===== config.mk =====
export PLATFORM = ihp-sg13g2
export DESIGN_NAME = if_stage
export DESIGN_NICKNAME = d
export VERILOG_FILES = /design/src/rtl/if_stage.sv
export SDC_FILE = /design/constraint.sdc
export NUM_CORES = 1
export LEC_CHECK = 0
export ABC_AREA = 1
export BUFFER_PORTS_ARGS = -buffer_cell sg13g2_buf_2
export CAP_MARGIN = 10
export CORE_ASPECT_RATIO = 0.75
export CORE_MARGIN = 20
export CORE_UTILIZATION = 40
export DETAILED_ROUTE_END_ITERATION = 8
export PLACE_DENSITY = 0.63
export SYNTH_ARGS = -nofsm -noshare
export SYNTH_HDL_FRONTEND = slang
export SYNTH_SLANG_ARGS = --single-unit

===== constraint.sdc =====
create_clock -name i_clk -period 2.95 [get_ports i_clk]
set_input_delay 0.1475 -clock i_clk [delete_from_list [all_inputs] [get_ports i_clk]]
set_output_delay 0.1475 -clock i_clk [all_outputs]
set_load 0.05 [all_outputs]

===== src/rtl/if_stage.sv =====
`default_nettype none
// ============================================================================
// if_stage: PC register, instruction-memory address and IF/ID pipeline register.
// Optional macro IF_MISALIGN_TRAP_EN: misaligned redirects trap instead of being
// silently aligned.  Revision: 1.0
// ============================================================================
module if_stage #(
  parameter logic [31:0] RESET_PC = 32'h0000_0000,
  parameter logic [31:0] NOP_INST = 32'h0000_0013
) (
  input  logic        i_clk,
  input  logic        i_rst_n,
  input  logic        i_pc_sel,
  input  logic [31:0] i_alu_data,
  input  logic        i_stall,
  output logic [31:0] o_imem_addr,
  input  logic [31:0] i_imem_rdata,
  output logic [31:0] o_pc_id,
  output logic [31:0] o_pc4_id,
  output logic [31:0] o_inst_id,
  output logic        o_valid_id,
  output logic        o_misaligned
);

  typedef enum logic [1:0] {
    S_BOOT = 2'd0,
    S_RUN  = 2'd1,
    S_TRAP = 2'd2
  } state_t;

  state_t      state_q, state_d;
  logic [31:0] pc_q, pc_d;
  logic [31:0] pc_id_q, pc_id_d;
  logic [31:0] pc4_id_q, pc4_id_d;
  logic [31:0] inst_id_q, inst_id_d;
  logic        valid_id_q, valid_id_d;
  logic        mis_q, mis_d;
  logic [31:0] w_pc_plus4;

  assign w_pc_plus4 = pc_q + 32'd4;

  always_comb begin
    state_d    = state_q;
    pc_d       = pc_q;
    pc_id_d    = pc_id_q;
    pc4_id_d   = pc4_id_q;
    inst_id_d  = inst_id_q;
    valid_id_d = valid_id_q;
    mis_d      = mis_q;

    case (state_q)
      S_BOOT: begin
        state_d = S_RUN;
      end
      S_RUN: begin
        if (i_pc_sel) begin
          // The instruction fetched this cycle is wrong-path: squash it.
          pc_id_d    = 32'd0;
          pc4_id_d   = 32'd0;
          inst_id_d  = NOP_INST;
          valid_id_d = 1'b0;
`ifdef IF_MISALIGN_TRAP_EN
          if (i_alu_data[1:0] != 2'b00) begin
            mis_d   = 1'b1;
            state_d = S_TRAP;
          end else begin
            pc_d = i_alu_data;
          end
`else
          pc_d = {i_alu_data[31:2], 2'b00};
`endif
        end else if (!i_stall) begin
          pc_d       = w_pc_plus4;
          pc_id_d    = pc_q;
          pc4_id_d   = w_pc_plus4;
          inst_id_d  = i_imem_rdata;
          valid_id_d = 1'b1;
        end
      end
      default: begin
        pc_id_d    = 32'd0;
        pc4_id_d   = 32'd0;
        inst_id_d  = NOP_INST;
        valid_id_d = 1'b0;
      end
    endcase
  end

  always_ff @(posedge i_clk) begin
    if (!i_rst_n) begin
      state_q    <= S_BOOT;
      pc_q       <= RESET_PC;
      pc_id_q    <= 32'd0;
      pc4_id_q   <= 32'd0;
      inst_id_q  <= NOP_INST;
      valid_id_q <= 1'b0;
      mis_q      <= 1'b0;
    end else begin
      state_q    <= state_d;
      pc_q       <= pc_d;
      pc_id_q    <= pc_id_d;
      pc4_id_q   <= pc4_id_d;
      inst_id_q  <= inst_id_d;
      valid_id_q <= valid_id_d;
      mis_q      <= mis_d;
    end
  end

  assign o_imem_addr = pc_q;
  assign o_pc_id     = pc_id_q;
  assign o_pc4_id    = pc4_id_q;
  assign o_inst_id   = inst_id_q;
  assign o_valid_id  = valid_id_q;

`ifdef IF_MISALIGN_TRAP_EN
  assign o_misaligned = mis_q;
`else
  // Low target bits are discarded when the trap is compiled out.
  logic w_unused_lsbs;
  assign w_unused_lsbs = ^{i_alu_data[1:0], mis_q};
  assign o_misaligned  = 1'b0;
`endif

endmodule
`default_nettype wire


===== ihp-sg13g2_excerpts/config.mk =====
# Some lines of ihp-sg13g2/config.mk
# The design's config.mk overrides what is set with ?=.
export DONT_USE_CELLS += \
sg13g2_lgcp_1 \
sg13g2_sighold \
sg13g2_slgcp_1 \
sg13g2_dfrbp_2
export CORE_MARGIN ?= 17.5
export PLACE_DENSITY ?= 0.65
export MIN_ROUTING_LAYER    ?= Metal2
export MAX_ROUTING_LAYER    ?= Metal5

===== ihp-sg13g2_excerpts/tech.lef =====
# Some lines of ihp-sg13g2/lef/sg13g2_tech.lef
LAYER Metal2
  TYPE ROUTING ;
  DIRECTION VERTICAL ;
  PITCH 0.48 ;
  WIDTH 0.20 ;
END Metal2
LAYER Metal3
  TYPE ROUTING ;
  DIRECTION HORIZONTAL ;
  PITCH 0.42 ;
  WIDTH 0.20 ;
END Metal3
LAYER Metal4
  TYPE ROUTING ;
  DIRECTION VERTICAL ;
  PITCH 0.48 ;
  WIDTH 0.20 ;
END Metal4
LAYER Metal5
  TYPE ROUTING ;
  DIRECTION HORIZONTAL ;
  PITCH 0.42 ;
  WIDTH 0.20 ;
END Metal5
# Some lines of ihp-sg13g2/lef/sg13g2_stdcell.lef
SITE CoreSite
  CLASS CORE ;
  SIZE 0.48 BY 3.78 ;
END CoreSite

===== ihp-sg13g2_excerpts/setRC.tcl =====
# Some lines of ihp-sg13g2/setRC.tcl
# kohm/um and pF/um, for estimates until the routed wires are extracted.
set_layer_rc -layer Metal2 -resistance 2.53519E-03 -capacitance 1.69121E-04
set_layer_rc -layer Metal3 -resistance 1.54329E-03 -capacitance 1.82832E-04
set_layer_rc -layer Metal4 -resistance 6.31424E-04 -capacitance 1.66454E-04
set_layer_rc -layer Metal5 -resistance 6.84051E-04 -capacitance 8.57431E-05
set_wire_rc -signal -resistance 2.07259E-03 -capacitance 1.73072E-04
set_wire_rc -clock -resistance 2.48603E-03 -capacitance 1.44812E-04

===== ihp-sg13g2_excerpts/cells.lib =====
/* Parts of the Liberty data used for synthesis and timing (excerpt, values as in the source).
   Cells: for some kinds of gate, the type with the most instances after synthesis of run 1. It also
   covers part of the worst setup path after layout of run 1. Some of that path's arcs have their
   delay table, with only the index points near the path's slews and loads. Further tables are
   examples, with their first few index points only. Other cells, attributes and tables are omitted.
   */
/* ihp-sg13g2/lib/sg13g2_stdcell_typ_1p20V_25C.lib */
library (sg13g2_stdcell_typ_1p20V_25C) {
  delay_model : table_lookup;
  capacitive_load_unit (1,pf);
  leakage_power_unit : "1pW";
  time_unit : "1ns";
  voltage_unit : "1V";
  input_threshold_pct_fall : 50;
  input_threshold_pct_rise : 50;
  nom_temperature : 25;
  nom_voltage : 1.2;
  output_threshold_pct_fall : 50;
  output_threshold_pct_rise : 50;
  slew_lower_threshold_pct_fall : 20;
  slew_lower_threshold_pct_rise : 20;
  slew_upper_threshold_pct_fall : 80;
  slew_upper_threshold_pct_rise : 80;
  operating_conditions (sg13g2_stdcell_typ_1p20V_25C) {
    process : 1;
    temperature : 25;
    voltage : 1.2;
  }
  power_lut_template (POWER_7x7ds1) {
    variable_1 : input_transition_time;
    variable_2 : total_output_net_capacitance;
  }
  lu_table_template (TIMING_DELAY_7x7ds1) {
    variable_1 : input_net_transition;
    variable_2 : total_output_net_capacitance;
  }
  power_lut_template (passive_POWER_7x1ds1) {
    variable_1 : input_transition_time;
  }
  cell (sg13g2_a21oi_1) {
    area : 9.072;
    pin (Y) {
      direction : "output";
      function : "!((A1*A2)+B1)";
      timing () {
        related_pin : "A1";
        timing_sense : negative_unate;
        timing_type : combinational;
        cell_rise (TIMING_DELAY_7x7ds1) {
          index_1 ("0.0966, 0.174, 0.3294");
          index_2 ("0.001, 0.0234");
          values ( \
            "0.0726478, 0.211162", \
            "0.0867366, 0.238452", \
            "0.104241, 0.286579" \
          );
        }
      }
    }
    pin (A1) {
      direction : "input";
      capacitance : 0.00301392;
    }
    pin (A2) {
      direction : "input";
      capacitance : 0.00304949;
    }
    pin (B1) {
      direction : "input";
      capacitance : 0.00287829;
    }
  }
  cell (sg13g2_a22oi_1) {
    area : 10.8486;
    cell_leakage_power : 138.865;
    pin (Y) {
      direction : "output";
      function : "!((A1*A2)+(B1*B2))";
      internal_power () {
        related_pin : "B2";
        rise_power (POWER_7x7ds1) {
          index_1 ("0.0186, 0.0966, 0.174");
          index_2 ("0.001, 0.0234, 0.039");
          values ( \
            "0.00281697, 0.00308297, 0.00307013", \
            "0.0025287, 0.00283682, 0.00290259", \
            "0.00258575, 0.00281569, 0.0028064" \
          );
        }
      }
    }
    pin (A1) {
      direction : "input";
      capacitance : 0.00310361;
    }
    pin (A2) {
      direction : "input";
      capacitance : 0.00309569;
    }
    pin (B1) {
      direction : "input";
      capacitance : 0.00303787;
    }
    pin (B2) {
      direction : "input";
      capacitance : 0.00301539;
    }
  }
  cell (sg13g2_buf_2) {
    area : 9.072;
    pin (X) {
      direction : "output";
      function : "A";
      timing () {
        related_pin : "A";
        timing_sense : positive_unate;
        timing_type : combinational;
        cell_fall (TIMING_DELAY_7x7ds1) {
          index_1 ("0.0186, 0.0966");
          index_2 ("0.001, 0.0468");
          values ( \
            "0.0610477, 0.122568", \
            "0.0973287, 0.160149" \
          );
        }
      }
    }
    pin (A) {
      direction : "input";
      capacitance : 0.00261926;
    }
  }
  cell (sg13g2_dfrbpq_1) {
    area : 48.9888;
    cell_leakage_power : 510.516;
    pin (Q) {
      direction : "output";
      function : "IQ";
    }
    pin (CLK) {
      direction : "input";
      capacitance : 0.00276968;
      internal_power () {
        rise_power (passive_POWER_7x1ds1) {
          index_1 ("0.0186, 0.0966, 0.174");
          values ( \
            "0.0110468, 0.0106605, 0.0106869" \
          );
        }
      }
    }
    pin (D) {
      direction : "input";
      capacitance : 0.00141962;
    }
    pin (RESET_B) {
      direction : "input";
      capacitance : 0.00508666;
    }
    ff (IQ,IQN) {
      clear : "RESET_B'";
      clocked_on : "CLK";
      next_state : "D";
    }
  }
  cell (sg13g2_dfrbpq_2) {
    area : 50.8032;
    pin (Q) {
      direction : "output";
      function : "IQ";
      timing () {
        related_pin : "CLK";
        timing_sense : non_unate;
        timing_type : rising_edge;
        cell_rise (TIMING_DELAY_7x7ds1) {
          index_1 ("0.0186, 0.0966");
          index_2 ("0.001, 0.0468");
          values ( \
            "0.167479, 0.239245", \
            "0.205028, 0.276785" \
          );
        }
      }
    }
    pin (CLK) {
      direction : "input";
      capacitance : 0.00277906;
    }
    pin (D) {
      direction : "input";
      capacitance : 0.00142328;
    }
    pin (RESET_B) {
      direction : "input";
      capacitance : 0.00513072;
    }
    ff (IQ,IQN) {
      clear : "RESET_B'";
      clocked_on : "CLK";
      next_state : "D";
    }
  }
  cell (sg13g2_nand2_1) {
    area : 7.2576;
    cell_leakage_power : 81.2456;
    pin (Y) {
      direction : "output";
      function : "!(A*B)";
    }
    pin (A) {
      direction : "input";
      capacitance : 0.00288593;
    }
    pin (B) {
      direction : "input";
      capacitance : 0.00297812;
    }
  }
  cell (sg13g2_nand2_2) {
    area : 10.8864;
    pin (Y) {
      direction : "output";
      function : "!(A*B)";
      timing () {
        related_pin : "B";
        timing_sense : negative_unate;
        timing_type : combinational;
        cell_fall (TIMING_DELAY_7x7ds1) {
          index_1 ("0.0186, 0.0966, 0.174");
          index_2 ("0.001, 0.0468");
          values ( \
            "0.0335398, 0.133185", \
            "0.0573555, 0.170153", \
            "0.0707263, 0.201703" \
          );
        }
      }
    }
    pin (A) {
      direction : "input";
      capacitance : 0.00559162;
    }
    pin (B) {
      direction : "input";
      capacitance : 0.00571313;
    }
  }
  cell (sg13g2_nand4_1) {
    area : 10.8864;
    pin (Y) {
      direction : "output";
      function : "!(A*B*C*D)";
      timing () {
        related_pin : "A";
        timing_sense : negative_unate;
        timing_type : combinational;
        cell_fall (TIMING_DELAY_7x7ds1) {
          index_1 ("0.0186, 0.0966, 0.174, 0.3294");
          index_2 ("0.001, 0.0234, 0.039");
          values ( \
            "0.0571422, 0.23621, 0.358715", \
            "0.0832838, 0.269501, 0.392465", \
            "0.101703, 0.302745, 0.426483", \
            "0.128065, 0.362824, 0.492718" \
          );
        }
      }
    }
    pin (A) {
      direction : "input";
      capacitance : 0.00287103;
    }
    pin (B) {
      direction : "input";
      capacitance : 0.00301034;
    }
    pin (C) {
      direction : "input";
      capacitance : 0.00302907;
    }
    pin (D) {
      direction : "input";
      capacitance : 0.00299934;
    }
  }
  cell (sg13g2_nor2_1) {
    area : 7.2576;
    cell_leakage_power : 82.9235;
    pin (Y) {
      direction : "output";
      function : "!(A+B)";
    }
    pin (A) {
      direction : "input";
      capacitance : 0.00304068;
    }
    pin (B) {
      direction : "input";
      capacitance : 0.00291906;
    }
  }
  cell (sg13g2_nor3_2) {
    area : 16.3296;
    pin (Y) {
      direction : "output";
      function : "!(A+B+C)";
      timing () {
        related_pin : "A";
        timing_sense : negative_unate;
        timing_type : combinational;
        cell_rise (TIMING_DELAY_7x7ds1) {
          index_1 ("0.0966, 0.174");
          index_2 ("0.001, 0.0468, 0.078");
          values ( \
            "0.0948904, 0.301871, 0.439684", \
            "0.109775, 0.323608, 0.461461" \
          );
        }
      }
    }
    pin (A) {
      direction : "input";
      capacitance : 0.00575969;
    }
    pin (B) {
      direction : "input";
      capacitance : 0.0057518;
    }
    pin (C) {
      direction : "input";
      capacitance : 0.00557185;
    }
  }
}

# == After elaboration in Yosys (flattened, before gate mapping) ==
# Index checks and enable logic that the tools add are counted.
# totals
reg_bits,130
latch_bits,0
ramBits,0
rom_bits,0
inputBits,68
out_inout_bits,130
wordCells,26
n_memories,0
# op_classes
n_addsub,1
multipliers,0
n_div,0
order_cmp,0
n_eq_ne,2
n_shift,0
mux,13
n_bitwise,1
n_reduce_logical,3
# op_table
cell,n
$mux W32,7
$pmux W32 S2,3
$add A32 B3 Y32 const B,1
$reduce_and A2 Y1,2
$ne A3 B3 Y1 const B,1
$logic_not A2 Y1,1
$mux W1,2
$ne A2 B2 Y1 const B,1
$pmux W1 S2,1
$not A1 Y1,1

# == Logic depth before layout (Yosys ltp) ==
# Gate-level depths: netlist of run 1.
# depth
ltp_word,4
mapped_depth,18
mapped_depth_nobuf,17

# == Least setup slack after synthesis of run 1 ==
# Ideal clock, no wire load.
# synth_timing
path_kind,register to register
from,"register pc_q[2], in the netlist o_imem_addr[2]"
to,"register pc_q[31], in the netlist o_imem_addr[31]"
setup_ps,126
arrival_ps,2406
slack_ps,418
path_stages_with_launch,18
period_less_slack_ps,2532
cell_sequence,dfrbpq_1 -> nand2_2 -> nor3_2 -> nand4_1 -> nor3_2 -> nand4_1 -> nor3_2 -> nand4_1 -> buf_4 -> nor3_2 -> nand3_1 -> nor3_2 -> nand3_1 -> nor3_2 -> nand3_1 -> nand2b_2 -> nand3_1 -> a21oi_1
# synth_between
elab_chain_cells,3
# synth_lines
item,line_no,rtl
"start, declared",32,"logic [31:0] pc_q, pc_d;"
"start signal, assigned",100,pc_q <= pc_d;
$add A32 B3 Y32,40,assign w_pc_plus4 = pc_q + 32'd4;
$mux W32,72,end else if (!i_stall) begin
$mux W32,56,if (i_pc_sel) begin
# Every way passes these cells. The select of a mux whose other input is x is not followed.
# A chain may end at the register's enable or synchronous reset.

# == Worst setup path in the final report of run 1 ==
# Same ends and word-level chain as after synthesis.

# == The excerpt's cells in the synthesized netlist of run 1 ==
# synth_cell_usage
cell,n,area_um2
dfrbpq_1,124,6074.6
a22oi_1,76,824.5
nor2_1,71,515.3
a21oi_1,64,580.6
nand2_1,60,435.5
nor3_2,7,114.3
nand4_1,6,65.3
nand2_2,1,10.9
other types (17),160,1308.2
all cells,569,9929.2

# == Worst setup path after layout of run 1, arc by arc ==
# Extracted parasitics: loads include the wires, and delays are computed at the effective capacitance, not at the whole load.
# layout_launch
path_kind,register to register
launch_clock_arrival_ns,0.3584
# layout_path_arcs
cell,pins,edge_in_out,wire_delay_in_ns,input_slew_ns,fanout,output_load_pF,arc_delay_ns,t_out_ns
dfrbpq_2,CLK->Q,rise->rise,0.0000,0.0249,7,0.0342,0.2224,0.5808
nand2_2,B->Y,rise->fall,0.0004,0.0800,4,0.0184,0.0940,0.6752
nor3_2,C->Y,fall->rise,0.0003,0.0703,2,0.0100,0.1031,0.7786
nand4_1,A->Y,rise->fall,0.0001,0.1017,1,0.0035,0.1053,0.8840
buf_2,A->X,fall->fall,0.0000,0.0866,4,0.0197,0.1182,1.0022
nor3_2,B->Y,fall->rise,0.0003,0.0434,4,0.0200,0.1578,1.1603
nand4_1,B->Y,rise->fall,0.0004,0.1556,1,0.0034,0.1320,1.2928
buf_2,A->X,fall->fall,0.0000,0.0899,2,0.0182,0.1176,1.4104
nor3_2,C->Y,fall->rise,0.0003,0.0412,2,0.0075,0.0826,1.4933
nand4_1,A->Y,rise->fall,0.0000,0.0837,2,0.0109,0.1608,1.6541
buf_4,A->X,fall->fall,0.0001,0.1558,4,0.0249,0.1358,1.7900
nor3_2,B->Y,fall->rise,0.0006,0.0374,4,0.0169,0.1418,1.9324
nand3_1,C->Y,rise->fall,0.0002,0.1390,3,0.0142,0.1784,2.1110
nor3_2,A->Y,fall->rise,0.0001,0.1519,3,0.0140,0.1655,2.2767
nand3_1,B->Y,rise->fall,0.0003,0.1249,3,0.0160,0.1855,2.4625
nor3_2,B->Y,fall->rise,0.0002,0.1610,3,0.0122,0.1547,2.6174
nand3_1,A->Y,rise->fall,0.0001,0.1204,2,0.0133,0.1589,2.7765
nand2b_2,B->Y,fall->rise,0.0002,0.1405,1,0.0056,0.0541,2.8308
nand3_1,A->Y,rise->fall,0.0001,0.0431,2,0.0106,0.1117,2.9426
a21oi_1,A1->Y,fall->rise,0.0001,0.1160,1,0.0027,0.0869,3.0295
# layout_capture
arrival_ns,3.0296
t_required_ns,3.1808
slack_ns,0.1512

==> results.md, run 1 <==
- Clock-pin slew was measured on the worst setup and hold paths at 0.02 ns.
- The worst hold path startpoint is i_alu_data[10].
- The worst setup path is captured at a flip-flop.
- The worst hold slack across all endpoints is between 0.02 and 0.025 ns.
- The largest net degree at the start of global routing is 17.
- The sequential cells in the finished layout cover a total of between 6000 and 7000 µm².
- The xor-xnor portion of the synthesized cell area is less than 1%.
- After synthesis, the netlist uses 25 different library cells.
- Of all nets on the critical path, the largest fanout is 7.
- The clock passes through at most 3 buffers.
- The worst setup path is launched from a flip-flop.
- The share of cell area taken by muxes after synthesis is 0%.
- The worst setup path is of the flip-flop to flip-flop kind.
- In this run the worst hold path is classified as primary input to flip-flop.
- The final number of setup-violating endpoints is 0.
- Once routing completed, OpenROAD measured the worst setup slack at 0.151 ns.
- Using the TritonRoute via totals, the vias-per-cell ratio works out to approximately 5.3.
- At the placement stage, the worst setup path has a slack of -0.0809 ns.
- The final number of max-transition violations came to 0.
- The leakage power of the design is 663 nW.
- STA puts the critical path data arrival time at between 3 and 4 ns.
- The net switching power figure is 935 µW.
- During tapcell insertion the tool placed 0 well taps.
- The synthesized netlist devotes roughly 15% of its cell area to simple gates.
- The tree built by TritonCTS fans out to approximately 120 sinks.
- The number of storage elements in the synthesis netlist is ~120.
- For this block, the initial DRC count from the detailed router was between 150 and 200.
- Synthesis produced a netlist whose cell count is ~570.
- Between clock sinks in the finished design, the worst skew comes to approximately 0.0058 ns.
- In this design, the largest share of critical-path delay is due to simple AND/OR/NAND/NOR gates.
- The setup check on the worst reg-to-reg path leaves a slack of 0.15 ns.
- The number of max-cap violations is 0.
- For this run, the number of Yosys warnings is 1.
- The count of buffers inserted at the top-level ports is about 190.
- The depth of the worst register-to-register path is 19.
- The die is about 180 µm tall.
- Net switching is between 10% and 20% of the power.
- For the worst setup path, the data required time is 3.18 ns.
- The maximum vdd drop is 13.0 mV.
- The repair_antennas step left the layout with diodes totalling 0.
- In this run the power density over the cells is between 300 and 400 nW/µm².
- Walking the worst path, the cells encountered are nand2_2 -> nor3_2 -> nand4_1 -> buf_2 -> nor3_2 -> nand4_1 -> buf_2 -> nor3_2 -> nand4_1 -> buf_4 -> nor3_2 -> nand3_1 -> nor3_2 -> nand3_1 -> nor3_2 -> nand3_1 -> nand2b_2 -> nand3_1 -> a21oi_1.
- The Metal2 wire length is 14,600 µm.
- The top cell types in the final layout, fill and taps aside, are 190 x buf_2, 124 x tiehi, 121 x dfrbpq_1, 76 x a22oi_1, 73 x buf_1.
- After synthesis, the largest family of logic cells by area is compound AO/OA/AOI/OAI gates.
- Once detail routing completed, the nets flagged for antenna violations numbered 0.
- around 200 I/O pins were placed.
- In the final layout, the share of cells above drive strength 1 is between 20 and 30%.
- Counting stages on the worst path, the most repeated cell is nor3_2.
- The endpoint with the worst hold slack is o_imem_addr[10]$_SDFFE_PN0P_.
- The H-tree generated during clock tree synthesis spans 5 levels.
- The slowest stage cell on the critical path is dfrbpq_2.
- The root cell of the clock tree is buf_8.
- The routed layout has approximately 5,300 vias.
- The pre-antenna-repair detailed-routing pass consisted of 4 iterations.
- The effective utilization at floorplan is roughly two fifths.
- The number of buffer and inverter instances along the worst setup path is 3.
- The synthesized netlist occupies a cell area of about 9900 µm².
- Summing the areas of all compound-gate instances in the mapped netlist gives 17.8% of the synthesized area.
- The final critical path time including I/O delays and setup is between 2 and 3 ns.
- The design internal power is approximately 4.1 mW.
- The congestion estimate from routability-driven global placement came to 0.534.
- The launch point of the worst path is o_imem_addr[2]$_SDFFE_PN0P_.
- The aggregate global-route resource usage is 8.77%.
- The post-detailed-routing wire length is about 26,000 µm.
- The depth of the worst hold-timing path is 3.
- The final layout contains 1,077 nets.
- The most frequent standard cell in the layout excluding fill and tap cells is buf_2.
- Measured on the finished design, the core utilization comes to a little over three fifths.
- For the final routed database, the setup TNS stands at 0 ns.
- In the detailed route, the total length drawn on Metal3 is 11,100 µm.
- The number of placement rows is 35.
- The area enclosed by the die boundary is ~39,000 µm².
- The remaining routing DRC violations is 0.
- The area growth from synthesis to layout is 51.6%.
- Combinational logic is responsible for under 10% of the overall power.
- In this run the tightest slew margin relative to its limit is between 80% and 90%.
- After synthesis, the mean cell area works out to around 17 µm².
- For this run, the top clock speed supported by timing is between 300 and 400 MHz.
- The number of max-fanout violations in the final report is 1.
- The flow ran to the end, but the final reports show violations.
- The share of the cycle needed by the critical path after routing is a little over nine tenths.
- The checks that failed: max-fanout violations.
- Dividing the detail-routed wire length by the instance count gives approximately 26 µm.
- In the synthesized netlist the dominant register cell turns out to be dfrbpq_1.
- The total area inside the core boundary comes to 24,000 µm².
- The total of fill cells in the finished design is 1,245.
- The global-route wire length before repair is approximately 39,000 µm.
- The power share of the sequential group is about 48%.
- At the pin with the least slew margin, the transition time is approximately 0.27 ns.
- The clock reaches the later pin of the worst-skew pair after 0.36 ns.
- The number of antenna violations at the first check in global routing is 0.
- In this run the critical register-to-register path is launched from o_imem_addr[2]$_SDFFE_PN0P_.
- The fraction of power consumed by the clock network is approximately 45%.
- The chip width is about 220 µm.
- For this run, the slowest stage of the critical path takes roughly 0.22 ns.
- After synthesis, flip-flops and latches occupy 61.2% of the total area.
- The routed design uses around 350 µm of Metal4 wire.
- TritonCTS created just under 50 clock buffers.
- The combined area of the multi-input logic cells is 3300 µm².
- The endpoint of the lowest-slack register-to-register path is o_imem_addr[31]$_SDFFE_PN0P_.
- After global routing the overflow that remains totals 0.
- TritonCTS built the clock tree.
- After legalization and detailed placement, the total HPWL measured between 15,000 and 20,000 µm.
- The final number of hold-violating endpoints was 0.
- The via count of the first global-routing pass is 5,555.
[layout make-up]
type / count / share of cell area, %
clock inverters: 4 / 0.145
inverters: 30 / 1.08
tie cells: 131 / 6.31
clock buffers: 49 / 9.99
flip-flops and latches: 124 / 40.4
repair buffers: 311 / 20.2
multi-input cells: 362 / 21.9
[registers in the layout, summed over array words and instances (netlist names)]
register	count
o_inst_id	32
o_imem_addr	30
o_pc4_id	30
o_pc_id	30
o_valid_id	1
state_q	1
[metal layers]
metal / global-route usage (%) / vias up / part of all wire, %
Metal1: - / 2822 / -
Metal2: 22.0 / 2428 / 56
Metal3: 13.9 / 76 / 43
Metal4: 0 / 0 / 1.3
Metal5: 0 / - / 0
[synth_stat cells, types with 2 or more instances]
cell / number / share of area, %
buf_4: 2 / 0.29
nor3_1: 4 / 0.37
nand2_1: 60 / 4.4
and2_1: 2 / 0.18
nand3b_1: 5 / 0.64
nor2_1: 71 / 5.2
nor3_2: 7 / 1.2
dfrbpq_1: 124 / 61
xnor2_1: 2 / 0.29
buf_1: 49 / 3.6
a22oi_1: 76 / 8.3
nand2b_1: 3 / 0.27
inv_1: 30 / 1.6
o21ai_1: 37 / 3.4
a21oi_1: 64 / 5.8
nand3_1: 14 / 1.3
nor2b_1: 6 / 0.55
nand4_1: 6 / 0.66
[worst max path at each step]
stage | slack (ns) | endpoint | depth (start not counted)
2_1_floorplan | 0.42 | o_imem_addr[31]$_SDFFE_PN0P_ | 17
3_3_place_gp | 0.06 | o_pc4_id[30]$_SDFFE_PN0P_ | 17
3_5_place_dp | -0.08 | o_imem_addr[31]$_SDFFE_PN0P_ | 16
4_1_cts | 0.03 | o_imem_addr[31]$_SDFFE_PN0P_ | 17
5_1_grt | -0.1 | o_imem_addr[31]$_SDFFE_PN0P_ | 19
6_report | 0.15 | o_imem_addr[31]$_SDFFE_PN0P_ | 19
[timing repair]
| item | CTS | global route |
|---|---|---|
| setup buffers | 2 | 16 |
| gates cloned | 0 | 0 |
| hold buffers | 46 | 1 |
| pin swaps | 1 | 7 |
| endpoints found under the setup margin | 7 | 14 |
| endpoints found under the hold margin | 46 | 1 |
| resized for setup | 0 | 4 |
[power groups by stage]
stage          clock network, mW  registers (mW)  logic [mW]
2_1_floorplan                  0            2.49       0.133
3_3_place_gp                   0            2.40       0.350
3_5_place_dp                   0            2.40       0.352
4_1_cts                     2.27            2.39       0.392
5_1_grt                     2.36            2.39       0.429
6_report                    2.25            2.39       0.396
[cell families after synthesis]
logic type,Yosys count
buffers and inverters,81
and+or+nand+nor,181
xor gates and xnor gates,2
DFF,124
other,2
AOI/OAI and AO/OA,179
[worst register-to-register path, delay by kind of cell (launching register included)]
kind | cells | stage delay [ns]
simple gates | 15 | 1.98
buf+inv | 3 | 0.38
compound gates | 1 | 0.09
flops | 1 | 0.22
[stage by stage]
stage	power, mW	area, µm²	cells
floorplan	2.63	10900	698
global placement	2.75	12600	893
finish	5.03	15100	1011
CTS	5.05	14900	994
detailed placement	2.76	12600	893
global route	5.18	15100	1011
Power figures use the tool's default switching activity.
==> run 2, diff against run 1 <==
==> constraint.sdc (replaced) <==
create_clock -name i_clk -period 2.59 [get_ports i_clk]
set_input_delay 0.1295 -clock i_clk [delete_from_list [all_inputs] [get_ports i_clk]]
set_output_delay 0.1295 -clock i_clk [all_outputs]
set_load 0.05 [all_outputs]
==> run 2 against run 1 <==
The run still ends with max-fanout violations unresolved. Power rose by 14%. Utilization is 1.0 points higher. Hold slack got worse by 0.0010 ns. Clock skew grew 0.00084 ns. Via count rose by 3.9%. Register-to-register slack worse by 0.13 ns. Flip-flop and latch count did not move. Global-route usage is 0.44 points higher. Non-clock buffer count rose by 19. Routed wire length rose by 4.4%. Fmax increased by 8.9%. Critical path type unchanged. Largest power group unchanged.
==> results.md, run 2 (synthesized netlist as in run 1, its figures left out) <==
- The flow ran to the end, but the final reports show violations.
- The checks that failed: max-fanout violations.
- Setup repair after global routing could not meet its margin everywhere.
- Compared with the post-synthesis result, the final layout area differs by 54.1%.
- Once layout is complete, the cells apart from fillers number roughly 1,000.
- The via count of the first global-routing pass is about 5,700.
- The aggregate global-route resource usage is a little under a tenth.
- The largest fanout on the critical path is 3.
- The power share of the sequential group is between 40% and 50%.
- CTS saw roughly 120 sinks.
- The critical path launch point type is a flip-flop.
- The setup path with the least slack is of type flip-flop to flip-flop.
- The fraction of final layout cells with drive strength greater than 1 is 25.0%.
- The most frequent standard cell in the layout excluding fill and tap cells is buf_2.
- In this design, the largest share of critical-path delay is due to simple AND/OR/NAND/NOR gates.
- The number of clock buffers added by TritonCTS is around 50.
- The share of total power dissipated in the clock network is ~45%.
- The floorplan step set the die height to approximately 180 µm.
- The first-pass detailed-route iteration total is 4.
- The final number of max-transition violations is 0.
- The post-detailed-routing wire length is 27,300 µm.
- Max-cap violations in this run came to 0.
- Clock skew on the completed layout was measured at about 0.0066 ns.
- The number of vias in the routed layout is approximately 5,500.
- The net switching power figure is ~1.1 mW.
- At the pin with the least slew margin, the transition time is around 0.36 ns.
- The first global-routing pass estimated 41,100 µm of wire.
- The remaining routing DRC violations is 0.
- The average routed wire per standard cell is around 26 µm.
- The signal on the critical path passes through nand2_2 -> nor3_2 -> nand4_1 -> nor3_2 -> nand4_1 -> nor3_2 -> nand4_1 -> nor3_2 -> nand3_1 -> nor3_2 -> nand3_1 -> nor3_2 -> buf_1 -> nand2_2 -> nand2_2 -> nor2b_2 -> nor3_2 -> nor2b_1.
- Data arrives at the worst endpoint at around 2.8 ns.
- The capturing element type of the critical path is a flip-flop.
- The total core area is 24,000 µm².
- The tightest slew margin relative to the limit is between 80% and 90%.
- The worst-skew pair later-pin latency is 0.36 ns.
- The final sum of negative setup slack is 0 ns.
- The maximum clock frequency is 389 MHz.
- The total of fill cells in the finished design is approximately 1,200.
- Setup violations remaining at the end of the flow were counted as 0.
- The routed wire length on Metal3 is 11,400 µm.
- The I/O pin count is 198.
- Of the total power, combinational logic draws a little over 8%.
- The first routing iteration left 303 violations.
- TritonCTS built the clock tree.
- Clock-pin slew was measured on the worst setup and hold paths at approximately 0.02 ns.
- The sequential cells in the finished layout cover a total of between 6000 and 7000 µm².
- The die covers 39,200 µm².
- The largest individual stage delay along the critical path comes from the cell nand4_1.
- From left edge to right edge, the die measures between 200 and 250 µm.
- The number of antenna violations at the first check in global routing is 0.
- The maximum buffer depth of the clock tree is 3.
- The half-perimeter wire length of the detailed placement result is ~20,000 µm.
- During placement, the flow inserted port buffers numbering around 190.
- The count of inserted tapcells is 0.
- The number of placed cells counting well taps is ~900.
- Across the VDD grid, the largest voltage drop is around 4.2 mV.
- Net switching is between 10% and 20% of the power.
- The number of placement rows is 35.
- In this design, the critical path's most frequently occurring cell is nor3_2.
- For this run the aggregate overflow at the end of global routing stands at 0.
- The number of max-fanout violations in the final report was 1.
- The Metal2 wire length is between 15,000 and 20,000 µm.
- The final critical path time including I/O delays and setup is 2.57 ns.
- For this configuration, the core starts out at a cell density of between 40% and 50%.
- Routability-driven placement finished with a final weighted congestion of 0.534.
- The sum of internal, switching and leakage power is around 5.8 mW.
- The root buffer cell chosen for the clock tree is buf_8.
- In the final design database the tool counted about 1,100 nets.
- Summed over all cells, the static leakage comes to roughly 650 nW.
- The number of antenna repair diodes is 0.
- The count of nets left with antenna violations once routing finished came out at 0.
- The total power density per cell area is about 380 nW/µm².
- The worst min-delay path class is primary input to flip-flop.
- The CTS H-tree depth is 5.
- On the worst path, the slowest cell contributes a delay of around 0.19 ns.
- The post-layout utilization of the core is 63.7%.
- The share of the cycle needed by the critical path after routing is approximately 99%.
- The largest net degree at the start of global routing is 17.
- The required time of the critical path is 2.83 ns.
- In the final layout, the multi-input gates occupy approximately 3300 µm².
- Leaving out fill and tap cells, the most frequent cells in the layout are 191 x buf_2, 124 x tiehi, 120 x dfrbpq_1, 81 x buf_1, 76 x a22oi_1.
- The wire length on Metal4 is around 800 µm.
- The final number of hold-violating endpoints came to 0.
- The register with the most flip-flops in the layout has 32 of them.
- Together, buffers and inverters on the worst path number 1.
- The ratio of routed vias to standard cells is 5.37.
- The design internal power is about 4.7 mW.
-- run 2: changes by cell type in the layout (fill, tap and decap cells not counted), moves of 2 or more --
cell / before / now
buf_1: 73 / 81
dlygate4sd3_1: 47 / 58
nand2_1: 60 / 58
nand2_2: 1 / 3
-- run 2: routing by layer --
layer | global-route usage, % | vias to the layer above | part of all wire [%]
Metal4 | 0.158 | 0 | 2.9
Metal1 | - | 2859 | -
Metal3 | 14.0 | 136 | 42
Metal5 | 0 | - | 0
Metal2 | 23.7 | 2541 | 55
-- run 2: path summary, 6_finish.rpt --
check	startpoint	end	slack (ns)	cells after the start
setup / recovery	o_imem_addr[2]$_SDFFE_PN0P_	o_imem_addr[30]$_SDFFE_PN0P_	0.02	18
hold / removal	i_imem_rdata[4]	o_inst_id[4]$_SDFFE_PN1P_	0.02	3
setup reg to reg	o_imem_addr[2]$_SDFFE_PN0P_	o_imem_addr[30]$_SDFFE_PN0P_	0.02	18
hold reg to reg	o_pc4_id[8]$_SDFFE_PN0P_	o_pc4_id[8]$_SDFFE_PN0P_	0.30	2
-- run 2: layout make-up --
class / count / area share (%)
clock buffer: 49 / 9.83
clock inverter: 4 / 0.142
inverter: 30 / 1.07
multi-input combinational: 362 / 21.7
sequential: 124 / 39.7
tie: 131 / 6.21
timing repair buffer: 330 / 21.4
-- run 2: through the flow --
step	instance area (µm²)	hold slack, ns	worst slack, ns
2_1_floorplan	10900	0.239	0.0580
3_3_place_gp	12600	0.295	-0.00999
3_5_place_dp	12600	0.299	-0.145
4_1_cts	15200	0.00216	0.00307
5_1_grt	15300	0.00199	-0.171
6_report	15300	0.0202	0.0203
-- run 2: what timing repair did --
item                                   4_1_cts  5_1_grt
pin swaps                                    5       12
setup buffers                                7       17
endpoints found under the hold margin       58        0
setup endpoints to repair                   10       14
hold buffers                                58        0
resized for setup                            1        8
-- run 2: power by group through the flow --
stage | clock network, mW | logic, mW | registers (mW)
final | 2.57 | 0.470 | 2.72
after global routing | 2.69 | 0.509 | 2.73
after CTS | 2.59 | 0.460 | 2.72
after detailed placement | 0 | 0.404 | 2.74
after global placement | 0 | 0.401 | 2.74
after floorplan | 0 | 0.151 | 2.84
-- run 2: worst reg2reg max path, delay by kind of cell (launching register included) --
family / cells / stage delay (ns)
DFF: 1 / 0.18
and+or+nand+nor: 17 / 2.18
buffers and inverters: 1 / 0.11
==> run 3, diff against run 2 <==
==> constraint.sdc (replaced) <==
create_clock -name i_clk -period 2.9 [get_ports i_clk]
set_input_delay 0.145 -clock i_clk [delete_from_list [all_inputs] [get_ports i_clk]]
set_output_delay 0.145 -clock i_clk [all_outputs]
set_load 0.05 [all_outputs]
==> run 3 against run 2 <==
Utilization decreased by 1.2 points. Routed wire length decreased by 4.6%. Fmax decreased by 4.4%. Largest cell class unchanged. Clock power decreased by 11%. The flow still finishes with violations (max-fanout violations). Global-route usage decreased by 0.48 points. Die area unchanged. Final area decreased by 1.9%.
==> results.md, run 3 (synthesized netlist as in run 1, its figures left out) <==
- Global routing used 8.73% of the available tracks.
- The via count of the first global-routing pass was 5,606.
- The detailed router finished its first iteration with between 150 and 200 violations.
- The sum of internal, switching and leakage power is a little over 5 mW.
- Among cell families on the critical path, the largest total delay comes from simple AND/OR/NAND/NOR gates.
- The final number of hold-violating endpoints came to 0.
- The I/O pin count is 198.
- After the last flow step, the layout net total stands at roughly 1,100.
- The run finished, with violations left.
- The ratio of routed vias to standard cells is around 5.3.
- Derived from the worst setup path, the maximum achievable clock frequency is 372 MHz.
- The global routing usage on Metal2 is between 20% and 30%.
- The dominant cell type by count on the critical path is nor3_2.
- The largest net degree at the start of global routing is 17.
- On the critical path, the stage with the largest delay is an instance of dfrbpq_2.
- After floorplanning, the core was divided into 35 placement rows.
- Metal2 is the most crowded layer.
- The number of nets with antenna violations after detailed routing is 0.
- The region available for standard cell placement spans between 20,000 and 25,000 µm².
- The capturing element type of the critical path is a flip-flop.
- The total of fill cells in the finished design is approximately 1,300.
- The arrival time of data at the critical path endpoint is just under 3 ns.
- The number of flip-flops in the largest register is 32.
- The post-layout utilization of the core is 62.6%.
- The overall overflow remaining after global route is 0.
- The critical path contains buffers and inverters numbering 3 combined.
- The synthesis-to-layout area growth is 51.2%.
- The CTS H-tree depth is 5.
- The critical path launch point type is a flip-flop.
- The number of vias in the routed layout is 5,292.
- In this run the cell area measured after placement is approximately 13,000 µm².
- Of the available clock period, the critical path in the final layout requires between 90 and 100%.
- The worst-margin pin slew is about 0.43 ns.
- The maximum buffer depth of the clock tree is 3.
- The number of buffers inserted during clock tree synthesis is slightly below 50.
- The chip width is ~220 µm.
- The top cell types in the final layout, fill and taps aside, are 190 x buf_2, 124 x tiehi, 122 x dfrbpq_1, 76 x a22oi_1, 71 x nor2_1.
- The TritonCTS clock tree is built.
- The final number of max-transition violations was 0.
- The start-to-end type of the worst setup path is flip-flop to flip-flop.
- The critical path goes through nand2_2 -> nor3_2 -> nand4_1 -> buf_2 -> nor3_2 -> nand4_1 -> buf_2 -> nor3_2 -> nand4_1 -> nor3_2 -> nand3_1 -> nor3_2 -> nand3_1 -> buf_4 -> nor3_2 -> nand3_1 -> nand2b_2 -> nand3_1 -> a21oi_1.
- The number of max-cap violations is 0.
- The clock drives ~120 sinks.
- The count of buffers inserted at the top-level ports is between 150 and 200.
- The number of placed cells counting well taps is 892.
- The Metal3 track utilization from global routing is 13.9%.
- Tap insertion was completed with 0 tapcells.
- The most frequent standard cell in the layout excluding fill and tap cells is buf_2.
- The total power density per cell area is 340 nW/µm².
- Clock-pin slew was measured on the worst setup and hold paths at ~0.020 ns.
- The final non-filler cell total is between 1,000 and 1,500.
- Routability-driven placement finished with a final weighted congestion of roughly 0.53.
- The number of antenna violations at the first check in global routing is 0.
- 0 antenna diodes ended up in the layout.
- IR analysis of the VDD net gives a maximum drop of 12.5 mV.
- The worst hold slack across all endpoints is 0.0227 ns.
- For the worst setup path, the data required time is approximately 3.1 ns.
- The first-pass detailed-route iteration total is 4.
- The final critical path time including I/O delays and setup is ~2.7 ns.
- The checks that failed: max-fanout violations.
- The root cell of the clock tree is buf_8.
- The post-route netlist has approximately a quarter of its cells at a drive strength greater than 1.
- Detailed placement ended at an HPWL of 19,900 µm.
- The final number of setup-violating endpoints is 0.
- The die covers approximately 39,000 µm².
- Along the worst path, the maximum fanout reaches 5.
- The remaining routing DRC violations is 0.
- With fillers left out, the area of the finished cells amounts to around 15,000 µm².
- The tightest slew margin relative to the limit is 82.9%.
- The global-route wire length before repair is roughly 40,000 µm.
- The final layout contains routed wiring with a total length of approximately 26,000 µm.
- The largest single stage delay on the critical path is approximately 0.21 ns.
- The initial utilization of the core area, before any placement, comes to approximately 41%.
- The number of max-fanout violations in the final report was 1.
- The height of the die is roughly 180 µm.
- The Metal4 track demand over resource is 0%.
- The worst min-delay path class is primary input to flip-flop.
- After detailed routing, the average wire length per cell comes to 25.8 µm.
- For this design the static power due to leakage is around 670 nW.
- The later pin in the worst-skew pair is clocked with a latency of about 0.36 ns.
- Between clock sinks in the finished design, the worst skew comes to between 0.006 and 0.007 ns.
## run 3: worst paths after layout
check / from / to / slack [ns] / cells past startpoint
setup / recovery: o_imem_addr[3]$_SDFFE_PN0P_ / o_pc4_id[31]$_SDFFE_PN0P_ / 0.21 / 19
hold / removal: i_alu_data[25] / o_imem_addr[25]$_SDFFE_PN0P_ / 0.02 / 3
setup reg to reg: o_imem_addr[3]$_SDFFE_PN0P_ / o_pc4_id[31]$_SDFFE_PN0P_ / 0.21 / 19
hold reg to reg: o_pc4_id[10]$_SDFFE_PN0P_ / o_pc4_id[10]$_SDFFE_PN0P_ / 0.30 / 2
## run 3: report_power, final
group / switching (mW) / total [mW] / internal [mW]
sequential: 0.0370 / 2.43 / 2.39
clock: 0.643 / 2.28 / 1.63
combinational: 0.266 / 0.403 / 0.137
total: 0.945 / 5.11 / 4.16
## run 3: final cells by class
type	count	area, µm²	area share [%]
Sequential cell	124	6080	40.5
Multi-Input combinational cell	362	3300	22.0
Timing Repair Buffer	307	3000	20.0
Clock buffer	49	1500	10.0
Tie cell	131	951	6.33
Inverter	30	163	1.09
Clock inverter	4	21.8	0.145
## run 3: routing by layer
metal   routed length, µm  up-vias  share of wire [%]
Metal5                  0        -                  0
Metal4                428        0                1.6
Metal3              11200       66                 43
Metal2              14300     2417                 55
Metal1                  -     2809                  -
## run 3: worst reg2reg max path, stage by stage, from the launching register on
cell and delay [ns]:
dfrbpq_2 0.21, nand2_2 0.10, nor3_2 0.10, nand4_1 0.10
buf_2 0.11, nor3_2 0.16, nand4_1 0.17, buf_2 0.12
nor3_2 0.08, nand4_1 0.18, nor3_2 0.17, nand3_1 0.18
nor3_2 0.17, nand3_1 0.11, buf_4 0.10, nor3_2 0.12
nand3_1 0.14, nand2b_2 0.05, nand3_1 0.09, a21oi_1 0.09
## run 3: repair_timing
action / in CTS / in global routing
pin swaps: 0 / 8
gates resized for setup: 0 / 3
endpoints found under the setup margin: 7 / 12
hold buffers: 44 / 2
setup buffers: 1 / 15
endpoints found under the hold margin: 45 / 2
## run 3: per-stage QoR
step | setup slack [ns] | TNS (ns)
global placement | 0.0577 | 0
global route | -0.0365 | -0.126
detailed placement | -0.0977 | -0.462
CTS | 0.0256 | 0
finish | 0.212 | 0
floorplan | 0.368 | 0
